`config.mk`:
```
export PLATFORM = asap7
export DESIGN_NAME = pc_redirect_ctrl
export DESIGN_NICKNAME = d
export VERILOG_FILES = /design/src/rtl/pc_redirect_ctrl.sv
export SDC_FILE = /design/constraint.sdc
export NUM_CORES = 1
export LEC_CHECK = 0
export ABC_CLOCK_PERIOD_IN_PS = 450
export BUFFER_PORTS_ARGS = -buffer_cell BUFx2_ASAP7_75t_R
export CAP_MARGIN = 15
export CORE_MARGIN = 2
export CORE_UTILIZATION = 40
export CORNER = WC
export DETAILED_ROUTE_END_ITERATION = 6
export PLACE_DENSITY = 0.77
export SLEW_MARGIN = 20
export SYNTH_ARGS = -nofsm -noshare
export SYNTH_HDL_FRONTEND = slang
export SYNTH_SLANG_ARGS = --single-unit
```
`constraint.sdc`:
```
# times in ps, capacitances in fF
create_clock -name clk -period 450 [get_ports clk]
set_input_delay 90 -clock clk [delete_from_list [all_inputs] [get_ports clk]]
set_output_delay 90 -clock clk [all_outputs]
set_load 1 [all_outputs]
```
`src/rtl/pc_redirect_ctrl.sv`:
```
`default_nettype none
// ============================================================================
// Module      : pc_redirect_ctrl
// Description : Program-counter sequencer between fetch and execute. Advances
//               the PC by 2 per fetch, applies resolved redirects from execute,
//               squashes wrong-path instructions for FLUSH_DEPTH cycles, and
//               handles stalls, HALT and misaligned-target errors.
// Revision    : 1.0 - initial release
// ============================================================================
module pc_redirect_ctrl #(
    parameter logic [15:0] RESET_PC    = 16'h0000,
    parameter int unsigned FLUSH_DEPTH = 2
) (
    input  logic        clk,
    input  logic        rst_n,
    input  logic        stall,
    input  logic        halt_ex,
    input  logic        redirect_valid,
    input  logic [15:0] redirect_pc,
    output logic [15:0] pc_out,
    output logic [15:0] inc_pc,
    output logic        fetch_en,
    output logic        flush,
    output logic        halted,
    output logic        err
);

    // State encodings
    localparam logic [1:0] c_ST_RUN    = 2'd0;
    localparam logic [1:0] c_ST_FLUSH  = 2'd1;
    localparam logic [1:0] c_ST_HALTED = 2'd2;
    localparam logic [1:0] c_ST_ERR    = 2'd3;

    typedef enum logic [1:0] {
        RUN    = c_ST_RUN,
        FLUSH  = c_ST_FLUSH,
        HALTED = c_ST_HALTED,
        ERR    = c_ST_ERR
    } state_t;

    localparam logic [2:0] c_FLUSH_INIT = 3'(FLUSH_DEPTH);

    state_t      r_state_q;
    state_t      w_state_d;
    logic [15:0] r_pc_q;
    logic [15:0] w_pc_d;
    logic [2:0]  r_cnt_q;
    logic [2:0]  w_cnt_d;
    logic [15:0] w_inc_pc;

    // Sequential PC increment; carry out of bit 15 is intentionally dropped
    assign w_inc_pc = r_pc_q + 16'd2;

    // Next-state, next-PC and flush-counter selection
    always_comb begin
        w_state_d = r_state_q;
        w_pc_d    = r_pc_q;
        w_cnt_d   = r_cnt_q;
        case (r_state_q)
            RUN: begin
                if (halt_ex) begin
                    // HALT wins over redirect and stall; PC freezes
                    w_state_d = HALTED;
                end else if (redirect_valid && redirect_pc[0]) begin
                    w_state_d = ERR;
                end else if (redirect_valid) begin
                    // Redirect overrides a concurrent stall
                    w_pc_d    = redirect_pc;
                    w_cnt_d   = c_FLUSH_INIT;
                    w_state_d = FLUSH;
                end else if (!stall) begin
                    w_pc_d = w_inc_pc;
                end
            end
            FLUSH: begin
                // Redirect/halt here come from squashed instructions: ignored
                if (!stall) begin
                    w_pc_d  = w_inc_pc;
                    w_cnt_d = r_cnt_q - 3'd1;
                    if (r_cnt_q == 3'd1) begin
                        w_state_d = RUN;
                    end
                end
            end
            default: begin
                // HALTED and ERR are terminal until reset
            end
        endcase
    end

    // State, PC and counter registers with synchronous active-low reset
    always_ff @(posedge clk) begin
        if (!rst_n) begin
            r_state_q <= RUN;
            r_pc_q    <= RESET_PC;
            r_cnt_q   <= 3'd0;
        end else begin
            r_state_q <= w_state_d;
            r_pc_q    <= w_pc_d;
            r_cnt_q   <= w_cnt_d;
        end
    end

    assign pc_out   = r_pc_q;
    assign inc_pc   = w_inc_pc;
    assign flush    = (r_state_q == FLUSH);
    assign halted   = (r_state_q == HALTED) || (r_state_q == ERR);
    assign err      = (r_state_q == ERR);
    assign fetch_en = ((r_state_q == RUN) || (r_state_q == FLUSH)) && !stall && rst_n;

endmodule
`default_nettype wire

```
==> metrics.csv, run 1 <==
stage,metric,value,unit
detailed_routing,route.detailed.drc,0,
grt,overflow,0,
clock_network,htreeDepth,1,
critical_path,cp-start-kind,flip-flop,
detailed_routing,drt-m2-wl,212,um
run,drv_cap,0,
yosys,syn-cell-area,21.8,um2
floorplanning,core_area,51.2,um2
min_path,hold_path_class,input port to flip-flop,
detailed_routing,wl_per_cell,1.87,um
detailed_routing,drt_iter0_drc,55,
sta,worst_clock_skew,8.10,ps
critical_path,cp_max_fo,5,
sta,maxSlewViolCount,0,
finish,areaGrowthSynthToFinish,26.3,%
detailed_routing,antenna_left,0,
sta,timing.hold.ws,58.2,ps
yosys,synth_nets,206,
grt,grtUsageTotal,0.0517,
detailed_routing,wirelength,551,um
clock_network,clkLatencyLatePin,72,ps
floorplanning,fp.dieH,11.4,um
sta,post-route-min-period,532,ps
placement,dp_slack,6.29,ps
critical_path,path_depth,5,
finish,antenna_cells,0,
detailed_routing,vias,1867,
power_and_ir_drop,vdd_drop_max,1.22,mV
yosys,ys_seq_area_frac,0.281,
floorplanning,start_util,0.426,
status,violations,negative setup slack,
clock_network,ctsHoldBuffers,0,
sta,relSlewSlack,0.593,
clock_network,cts.reportedPaths.clkPinSlew,60,ps
critical_path,crit_arrival,442,ps
finish,finalNonFillerCells,295,
critical_path,worst-path-buf-inv,1,
clock_network,root_buffer,BUFx2,
placement,gp_congestion,0.529,
yosys,syn_avg_cell_area,0.118,um2
critical_path,rr_worst_depth,7,
sta,setup_ws,-82.0,ps
yosys,async_reset_ff_frac,0,
critical_path,reg2reg_setup_slack,-10,ps
floorplanning,dieWidth,11.4,um
critical_path,timing.rr.start,pc_out[4]$_SDFFE_PN0P_,
power_and_ir_drop,p_leak,354,nW
critical_path,worstSetupPathType,flip-flop to output port,
sta,worst_pin_slew,130,ps
min_path,hp-start,halt_ex,
sta,finalSetupViolations,11,
yosys,synth_warnings,1,
critical_path,cp-end-kind,output port,
status,status,"finished, violations left",
placement,dp.cells,286,
finish,nets,265,
critical_path,slowest_delay,92,ps
critical_path,path_cells,OR4x2 > OR3x1 > OR3x1 > XNOR2x2 > BUFx3,
clock_network,cts_buffers,3,
sta,hold_violations,0,
floorplanning,die_area,130,um2
placement,dp.final_hpwl,443,um
critical_path,cpMostUsedCell,OR3x1,
grt,grt_pass1_wl,845,um
finish,drive_gt1_frac,0.556,
yosys,synth_cells,185,
critical_path,endpoint,inc_pc[13],
sta,rsz0062_at_grt,true,
critical_path,r2r_end,pc_out[14]$_SDFFE_PN0P_,
placement,place_area,26.7,um2
critical_path,crit_start,pc_out[4]$_SDFFE_PN0P_,
placement,port_buffers,56,
clock_network,cts_buffer_depth,2,
yosys,synth_ff_type,DFFHQNx1,
detailed_routing,first_pass_iters,3,
detailed_routing,m3RoutedLength,245,um
yosys,synth.distinct_cells,27,
yosys,synth-seq-cells,21,
critical_path,crit_slowest_cell,DFFHQNx1,
grt,grt_max_degree,21,
grt,grt_pass1_vias,1718,
sta,fin_crit_sh,1.18,
clock_network,cts_tree,done,
finish,final_area,27.5,um2
min_path,hold_path_depth,3,
floorplanning,ioPinCount,57,
floorplanning,rows,26,
clock_network,clock-sinks,21,
critical_path,required,360,ps
sta,max_freq,1880,MHz
detailed_routing,routed-wl-m4,63,um
power_and_ir_drop,power.density,4360,nW/um2
detailed_routing,via_per_inst,6.33,
critical_path,cp_top_family,simple AND/OR/NAND/NOR gates,
## worst reg2reg max path: cells and delay by family, from the launching register on
| family | cells | stage delay, ps |
|---|---|---|
| buffers and inverters | 2 | 62 |
| AOI/OAI and AO/OA | 1 | 54 |
| DFF | 1 | 92 |
| and+or+nand+nor | 4 | 259 |
## cell usage after synthesis (all sizes together) (2+ instances only)
library cell / number / share of area
AND2: 4 / 0.016
INV: 25 / 0.050
DFFHQN: 21 / 0.28
AO221: 7 / 0.047
OR2: 3 / 0.012
NOR2: 7 / 0.028
XNOR2: 11 / 0.081
OA21: 14 / 0.066
OR3: 13 / 0.052
AND3: 3 / 0.012
BUF: 25 / 0.094
AO21: 9 / 0.036
AND4: 2 / 0.0094
NAND2: 9 / 0.036
OAI21: 2 / 0.011
AOI21: 3 / 0.016
OA211: 16 / 0.086
OR4: 5 / 0.025
## layout by cell type, fill, tap and decap left out, types with 2 or more instances in the layout
cell      netlist  routed
AND2x2          4       4
AND3x1          3       3
AND4x1          2       2
AO21x1          9       9
AO221x1         7       7
AOI21x1         3       3
BUFx2          21      76
BUFx3           1       6
DFFHQNx1       21      21
INVx1          25      25
NAND2x1         9       9
NOR2x1          7       7
OA211x2        16      16
OA21x2         14      14
OAI21x1         2       2
OR2x2           3       3
OR3x1          13      13
OR4x1           3       3
OR4x2           2       2
XNOR2x2        11      11
## state kept, by name, summed over array words and instances (netlist names)
| register | flops |
|---|---|
| pc_out | 16 |
| r_cnt_q | 3 |
| r_state_q | 2 |
## cell families after synthesis
logic type | count (synthesis) | synth area share
AOI/OAI and AO/OA | 54 | 0.285
xor gates and xnor gates | 12 | 0.0883
DFF | 21 | 0.281
and+or+nand+nor | 48 | 0.201
buffers and inverters | 50 | 0.144
## per-stage QoR
stage	TNS (ps)	util	total power, mW
final	-616	0.538	0.120
after global routing	-752	0.538	0.124
after detailed placement	0	0.521	0.0952
after floorplan	-80.8	-	0.0837
after CTS	-583	0.535	0.120
after global placement	0	0.521	0.0951
## how the worst min path moves through the flow
stage / to / slack [ps]
3_5_place_dp: pc_out[0]$_SDFFE_PN0P_ / 95
4_1_cts: r_state_q[0]$_SDFFE_PN0P_ / 58
6_report: r_state_q[0]$_SDFFE_PN0P_ / 58
3_3_place_gp: pc_out[0]$_SDFFE_PN0P_ / 93
5_1_grt: r_state_q[0]$_SDFFE_PN0P_ / 57
2_1_floorplan: pc_out[7]$_SDFFE_PN0P_ / 91
## power by group
part	internal, mW	switching, mW	leakage (nW)	total (mW)
registers	0.0486	0.00270	56.8	0.0513
clock network	0.0127	0.0136	7.07	0.0263
logic	0.0229	0.0192	290	0.0424
total	0.0841	0.0355	354	0.120
## what timing repair did
| action | 4_1_cts | 5_1_grt |
|---|---|---|
| gates resized for setup | 5 | 0 |
| setup buffers | 3 | 2 |
| pin swaps | 8 | 4 |
| setup endpoints to repair | 10 | 11 |
## layout make-up
cell class | instances | area, um2
Timing Repair Buffer | 79 | 5.85
Inverter | 25 | 1.09
Multi-Input combinational cell | 114 | 12.5
Clock buffer | 4 | 0.423
Fill cell | 309 | 23.6
Tap cell | 52 | 1.52
Sequential cell | 21 | 6.12
## layer usage
layer / part of all wire / GRT usage / vias to the layer above
M6: 0 / 0 / 0
M3: 0.44 / 0.0947 / 109
M1: - / - / 744
M2: 0.38 / 0.114 / 983
M4: 0.11 / 0.0282 / 31
M7: 0 / 0 / -
M5: 0.051 / 0.0163 / 0
(Power assumes the default switching activity.)
==> run 2: changes to the inputs <==
Settings changed: CELL_PAD_IN_SITES_DETAIL_PLACEMENT set to 2, CELL_PAD_IN_SITES_GLOBAL_PLACEMENT set to 2, CORE_UTILIZATION 40 to 28, PLACE_DENSITY 0.77 to 0.86.
==> run 2 against run 1 <==
The flow still finishes with violations (negative setup slack); total power fell by 3.7%; fmax about the same; clock-buffer cell count did not move.
==> metrics.csv, run 2 (synthesis results as in run 1) <==
stage,metric,value,unit
finish,final_common_cell,BUFx2,
sta,maxSlewViolCount,0,
finish,largest_register_ffs,16,
clock_network,cts_buffers,3,
clock_network,clock-sinks,21,
critical_path,timing.rr.start,pc_out[4]$_SDFFE_PN0P_,
grt,overflow,0,
status,violations,negative setup slack,
placement,gp_congestion,0.548,
run,drv_cap,0,
sta,timing.hold.ws,56.8,ps
min_path,hold_path_depth,3,
critical_path,crit_arrival,442,ps
min_path,holdPathEnd,r_state_q[0]$_SDFFE_PN0P_,
clock_network,cts_tree,done,
finish,areaGrowthSynthToFinish,26.9,%
critical_path,cp_max_fo,5,
clock_network,root_buffer,BUFx2,
detailed_routing,wl_per_cell,2.17,um
critical_path,worstSetupPathType,flip-flop to output port,
clock_network,ctsHoldBuffers,0,
finish,final_cell_mix,"BUFx2, INVx1, DFFHQNx1, OA211x2, OA21x2",
clock_network,cts.reportedPaths.clkPinSlew,59,ps
floorplanning,rows,32,
detailed_routing,vias,1882,
clock_network,htreeDepth,1,
detailed_routing,routed-wl-m4,62,um
critical_path,reg2reg_setup_slack,15,ps
placement,port_buffers,56,
power_and_ir_drop,vdd_drop_max,0.878,mV
critical_path,cp-start-kind,flip-flop,
grt,grtUsageTotal,0.0488,
finish,nets,263,
floorplanning,ioPinCount,57,
detailed_routing,drt-m2-wl,244,um
sta,worst_clock_skew,6.64,ps
sta,post-route-min-period,532,ps
placement,dp.final_hpwl,532,um
clock_network,cts_buffer_depth,2,
sta,worst_pin_slew,105,ps
detailed_routing,m3RoutedLength,322,um
status,status,"finished, violations left",
clock_network,clkLatencyLatePin,72,ps
min_path,hold_path_class,input port to flip-flop,
finish,finalNonFillerCells,305,
detailed_routing,drt_iter0_drc,29,
grt,grt_max_degree,21,
grt,grt_pass1_wl,1030,um
critical_path,required,360,ps
sta,max_freq,1880,MHz
critical_path,rr_worst_depth,6,
power_and_ir_drop,p_leak,348,nW
detailed_routing,route.detailed.drc,0,
floorplanning,die_area,164,um2
floorplanning,dieWidth,12.8,um
detailed_routing,first_pass_iters,3,
detailed_routing,antenna_left,0,
floorplanning,core_area,75.6,um2
grt,grt_pass1_vias,1962,
sta,setup_ws,-82.1,ps
finish,antenna_cells,0,
sta,hold_violations,0,
finish,drive_gt1_frac,0.560,
sta,finalSetupViolations,10,
sta,fin_crit_sh,1.18,
critical_path,r2r_end,pc_out[12]$_SDFFE_PN0P_,
min_path,hp-start,halt_ex,
power_and_ir_drop,power.density,4180,nW/um2
detailed_routing,via_per_inst,6.17,
sta,rsz0062_at_grt,true,
floorplanning,start_util,0.288,
sta,relSlewSlack,0.671,
placement,dp.cells,299,
floorplanning,fp.dieH,12.8,um
critical_path,cp-end-kind,output port,
detailed_routing,wirelength,663,um
==> run 2: how the worst max path moves through the flow <==
stage	start	endpoint	slack, ps	cells past startpoint
detailed placement	pc_out[1]$_SDFFE_PN0P_	inc_pc[13]	3	5
global route	pc_out[4]$_SDFFE_PN0P_	inc_pc[13]	-98	5
CTS	pc_out[4]$_SDFFE_PN0P_	inc_pc[13]	-83	5
finish	pc_out[4]$_SDFFE_PN0P_	inc_pc[13]	-82	5
global placement	pc_out[1]$_SDFFE_PN0P_	inc_pc[13]	7	5
floorplan	pc_out[1]$_SDFFE_PN0P_	pc_out[15]$_SDFFE_PN0P_	-26	7
==> run 2: layout make-up <==
type | instances | area, um2
fillers | 491 | 47.9
inverters | 25 | 1.11
well taps | 64 | 1.87
multi-input cells | 114 | 12.6
flip-flops and latches | 21 | 6.12
clock buffers | 4 | 0.292
repair buffers | 77 | 5.69
==> run 2: critical path: stages (launching register included) <==
cell and delay, ps:
DFFHQNx1 92, OR4x2 75, OR3x1 65, OR3x1 62, XNOR2x2 47, BUFx3 29
==> run 2: where the power goes <==
group | internal, mW | total (mW) | leakage, nW | switching [mW]
Combinational | 0.0227 | 0.0434 | 288 | 0.0203
Sequential | 0.0486 | 0.0513 | 56.8 | 0.00273
Clock | 0.00707 | 0.0208 | 3.77 | 0.0138
==> run 2: timing repair <==
action,4_1_cts,5_1_grt
setup endpoints to repair,11,13
gates resized for setup,4,2
setup buffers,3,1
pin swaps,6,1
==> run 2: layer usage <==
layer | up-vias | share of wire | track usage
M1 | 740 | - | -
M2 | 1015 | 0.37 | 0.0957
M3 | 93 | 0.49 | 0.102
M4 | 34 | 0.094 | 0.0239
M5 | 0 | 0.051 | 0.0151
M6 | 0 | 0 | 0
M7 | - | 0 | 0
==> run 2: per-stage QoR <==
stage / utilization / total power [mW] / setup WS [ps] / instance area (um2) / setup TNS, ps
3_5_place_dp: 0.358 / 0.0964 / 2.53 / 27.1 / 0
4_1_cts: 0.366 / 0.116 / -82.9 / 27.7 / -607
6_report: 0.366 / 0.116 / -82.1 / 27.7 / -605
5_1_grt: 0.366 / 0.120 / -97.7 / 27.7 / -764
3_3_place_gp: 0.358 / 0.0958 / 6.79 / 27.1 / 0
2_1_floorplan: - / 0.0837 / -26.5 / 21.8 / -80.8
==> run 3: changes to the inputs <==
==> constraint.sdc (replaced) <==
# times in ps, capacitances in fF
create_clock -name clk -period 450 [get_ports clk]
set_input_delay 22.5 -clock clk [delete_from_list [all_inputs] [get_ports clk]]
set_output_delay 22.5 -clock clk [all_outputs]
set_load 1 [all_outputs]
==> run 3 against run 2 <==
The run still ends with negative setup slack unresolved; clock skew decreased by 0.32 ps; global-route usage decreased by 0.19 points; combinational power decreased by 2%; critical endpoint is now inc_pc[10].
==> metrics.csv, run 3 (synthesis results as in run 1) <==
stage,metric,value,unit
status,status,"finished, violations left",
status,violations,negative setup slack,
floorplanning,core_area,75.6,um2
clock_network,cts_buffers,3,
detailed_routing,route.detailed.drc,0,
critical_path,slowest_delay,94,ps
finish,final_cell_mix,"BUFx2, INVx1, DFFHQNx1, OA211x2, OA21x2",
floorplanning,die_area,164,um2
critical_path,cp_max_fo,5,
critical_path,rr_worst_depth,6,
detailed_routing,drt_iter0_drc,38,
placement,dp_slack,31.1,ps
run,drv_cap,0,
detailed_routing,wirelength,649,um
detailed_routing,m3RoutedLength,300,um
critical_path,worstSetupPathType,flip-flop to output port,
critical_path,endpoint,inc_pc[10],
finish,largest_register_ffs,16,
clock_network,htreeDepth,1,
finish,drive_gt1_frac,0.556,
grt,overflow,0,
clock_network,cts.reportedPaths.clkPinSlew,59,ps
critical_path,required,428,ps
finish,finalNonFillerCells,303,
critical_path,cp-start-kind,flip-flop,
floorplanning,dieWidth,12.8,um
critical_path,cp-end-kind,output port,
placement,gp_congestion,0.535,
detailed_routing,routed-wl-m4,59,um
critical_path,timing.rr.start,pc_out[2]$_SDFFE_PN0P_,
sta,rsz0062_at_grt,true,
detailed_routing,drt-m2-wl,252,um
placement,dp.final_hpwl,518,um
critical_path,crit_start,pc_out[2]$_SDFFE_PN0P_,
min_path,hold_path_depth,4,
clock_network,clkLatencyLatePin,70,ps
finish,final_common_cell,BUFx2,
min_path,hold_path_class,input port to flip-flop,
clock_network,clock-sinks,21,
finish,areaGrowthSynthToFinish,27.0,%
grt,grt_pass1_vias,1839,
sta,finalSetupViolations,5,
critical_path,r2r_end,pc_out[12]$_SDFFE_PN0P_,
critical_path,crit_slowest_cell,DFFHQNx1,
sta,worst_clock_skew,6.32,ps
sta,max_freq,2150,MHz
floorplanning,start_util,0.288,
placement,port_buffers,56,
detailed_routing,wl_per_cell,2.14,um
clock_network,cts_tree,done,
sta,setup_ws,-15.6,ps
sta,hold_violations,0,
sta,maxSlewViolCount,0,
power_and_ir_drop,power.density,4150,nW/um2
sta,relSlewSlack,0.576,
grt,grt_pass1_wl,986,um
finish,nets,261,
critical_path,path_cells,OR4x2 > BUFx3 > OR3x1 > OR2x2 > XNOR2x2 > BUFx2,
detailed_routing,vias,1848,
critical_path,crit_arrival,443,ps
power_and_ir_drop,p_leak,353,nW
detailed_routing,antenna_left,0,
sta,post-route-min-period,466,ps
placement,dp.cells,292,
power_and_ir_drop,vdd_drop_max,1.00,mV
floorplanning,ioPinCount,57,
clock_network,root_buffer,BUFx2,
floorplanning,rows,32,
critical_path,reg2reg_setup_slack,20,ps
sta,timing.hold.ws,8.06,ps
grt,grtUsageTotal,0.0469,
finish,antenna_cells,0,
floorplanning,fp.dieH,12.8,um
grt,grt_max_degree,21,
clock_network,cts_buffer_depth,2,
detailed_routing,first_pass_iters,4,
sta,fin_crit_sh,1.03,
finish,fin_util,0.366,
detailed_routing,via_per_inst,6.10,
sta,worst_pin_slew,136,ps
min_path,hp-start,redirect_pc[1],
==> run 3: cell types whose count changed in the layout (fill, tap and decap cells not counted) <==
| cell | delta |
|---|---|
| BUFx2 | -5 |
| BUFx3 | +1 |
| BUFx6f | +2 |
| INVx1 | +1 |
| INVx2 | -1 |
| OR3x1 | -1 |
| OR3x2 | +1 |
==> run 3: power by group <==
part	internal (mW)	total [mW]	switching, mW	leakage [nW]
Combinational	0.0225	0.0425	0.0197	292
Sequential	0.0486	0.0516	0.00296	56.8
Clock	0.00707	0.0207	0.0137	3.77
Total	0.0781	0.115	0.0363	353
==> run 3: worst min-delay path by stage <==
stage                                            to  slack [ps]
after floorplan           r_state_q[0]$_SDFFE_PN0P_          46
after global placement    r_state_q[0]$_SDFFE_PN0P_          77
after detailed placement  r_state_q[0]$_SDFFE_PN0P_          79
after CTS                    pc_out[1]$_SDFFE_PN0P_           6
after global routing         pc_out[1]$_SDFFE_PN0P_           3
final                        pc_out[1]$_SDFFE_PN0P_           8
==> run 3: timing repair <==
item | 4_1_cts | 5_1_grt
setup endpoints to repair | 6 | 6
hold buffers | 1 | 0
hold endpoints to repair | 1 | 0
pin swaps | 4 | 2
setup buffers | 4 | 2
gates resized for setup | 11 | 1
==> run 3: layout make-up <==
cell class	instances	area, um2
Timing Repair Buffer	75	5.70
Fill cell	473	47.9
Clock buffer	4	0.292
Tap cell	64	1.87
Multi-Input combinational cell	114	12.6
Inverter	25	1.09
Sequential cell	21	6.12
==> run 3: metal layers <==
metal	global-route usage	share of wire
M2	0.0946	0.39
M3	0.0947	0.46
M4	0.0225	0.091
M5	0.0158	0.055
M6	0	0
M7	0	0
==> run 3: worst max-delay path: cells and delay by family (launching register included) <==
family	cells	cell delay (ps)
simple gates	3	165
buf+inv	2	68
xor+xnor	1	45
flops	1	94
==> run 3: per-stage QoR <==
stage | cell area (um2) | TNS (ps) | power, mW
final | 27.7 | -53.4 | 0.115
after global routing | 27.7 | -135 | 0.120
after CTS | 27.5 | -66.6 | 0.116
after detailed placement | 26.6 | 0 | 0.0953
after global placement | 26.6 | 0 | 0.0948
after floorplan | 21.8 | -67.8 | 0.0837
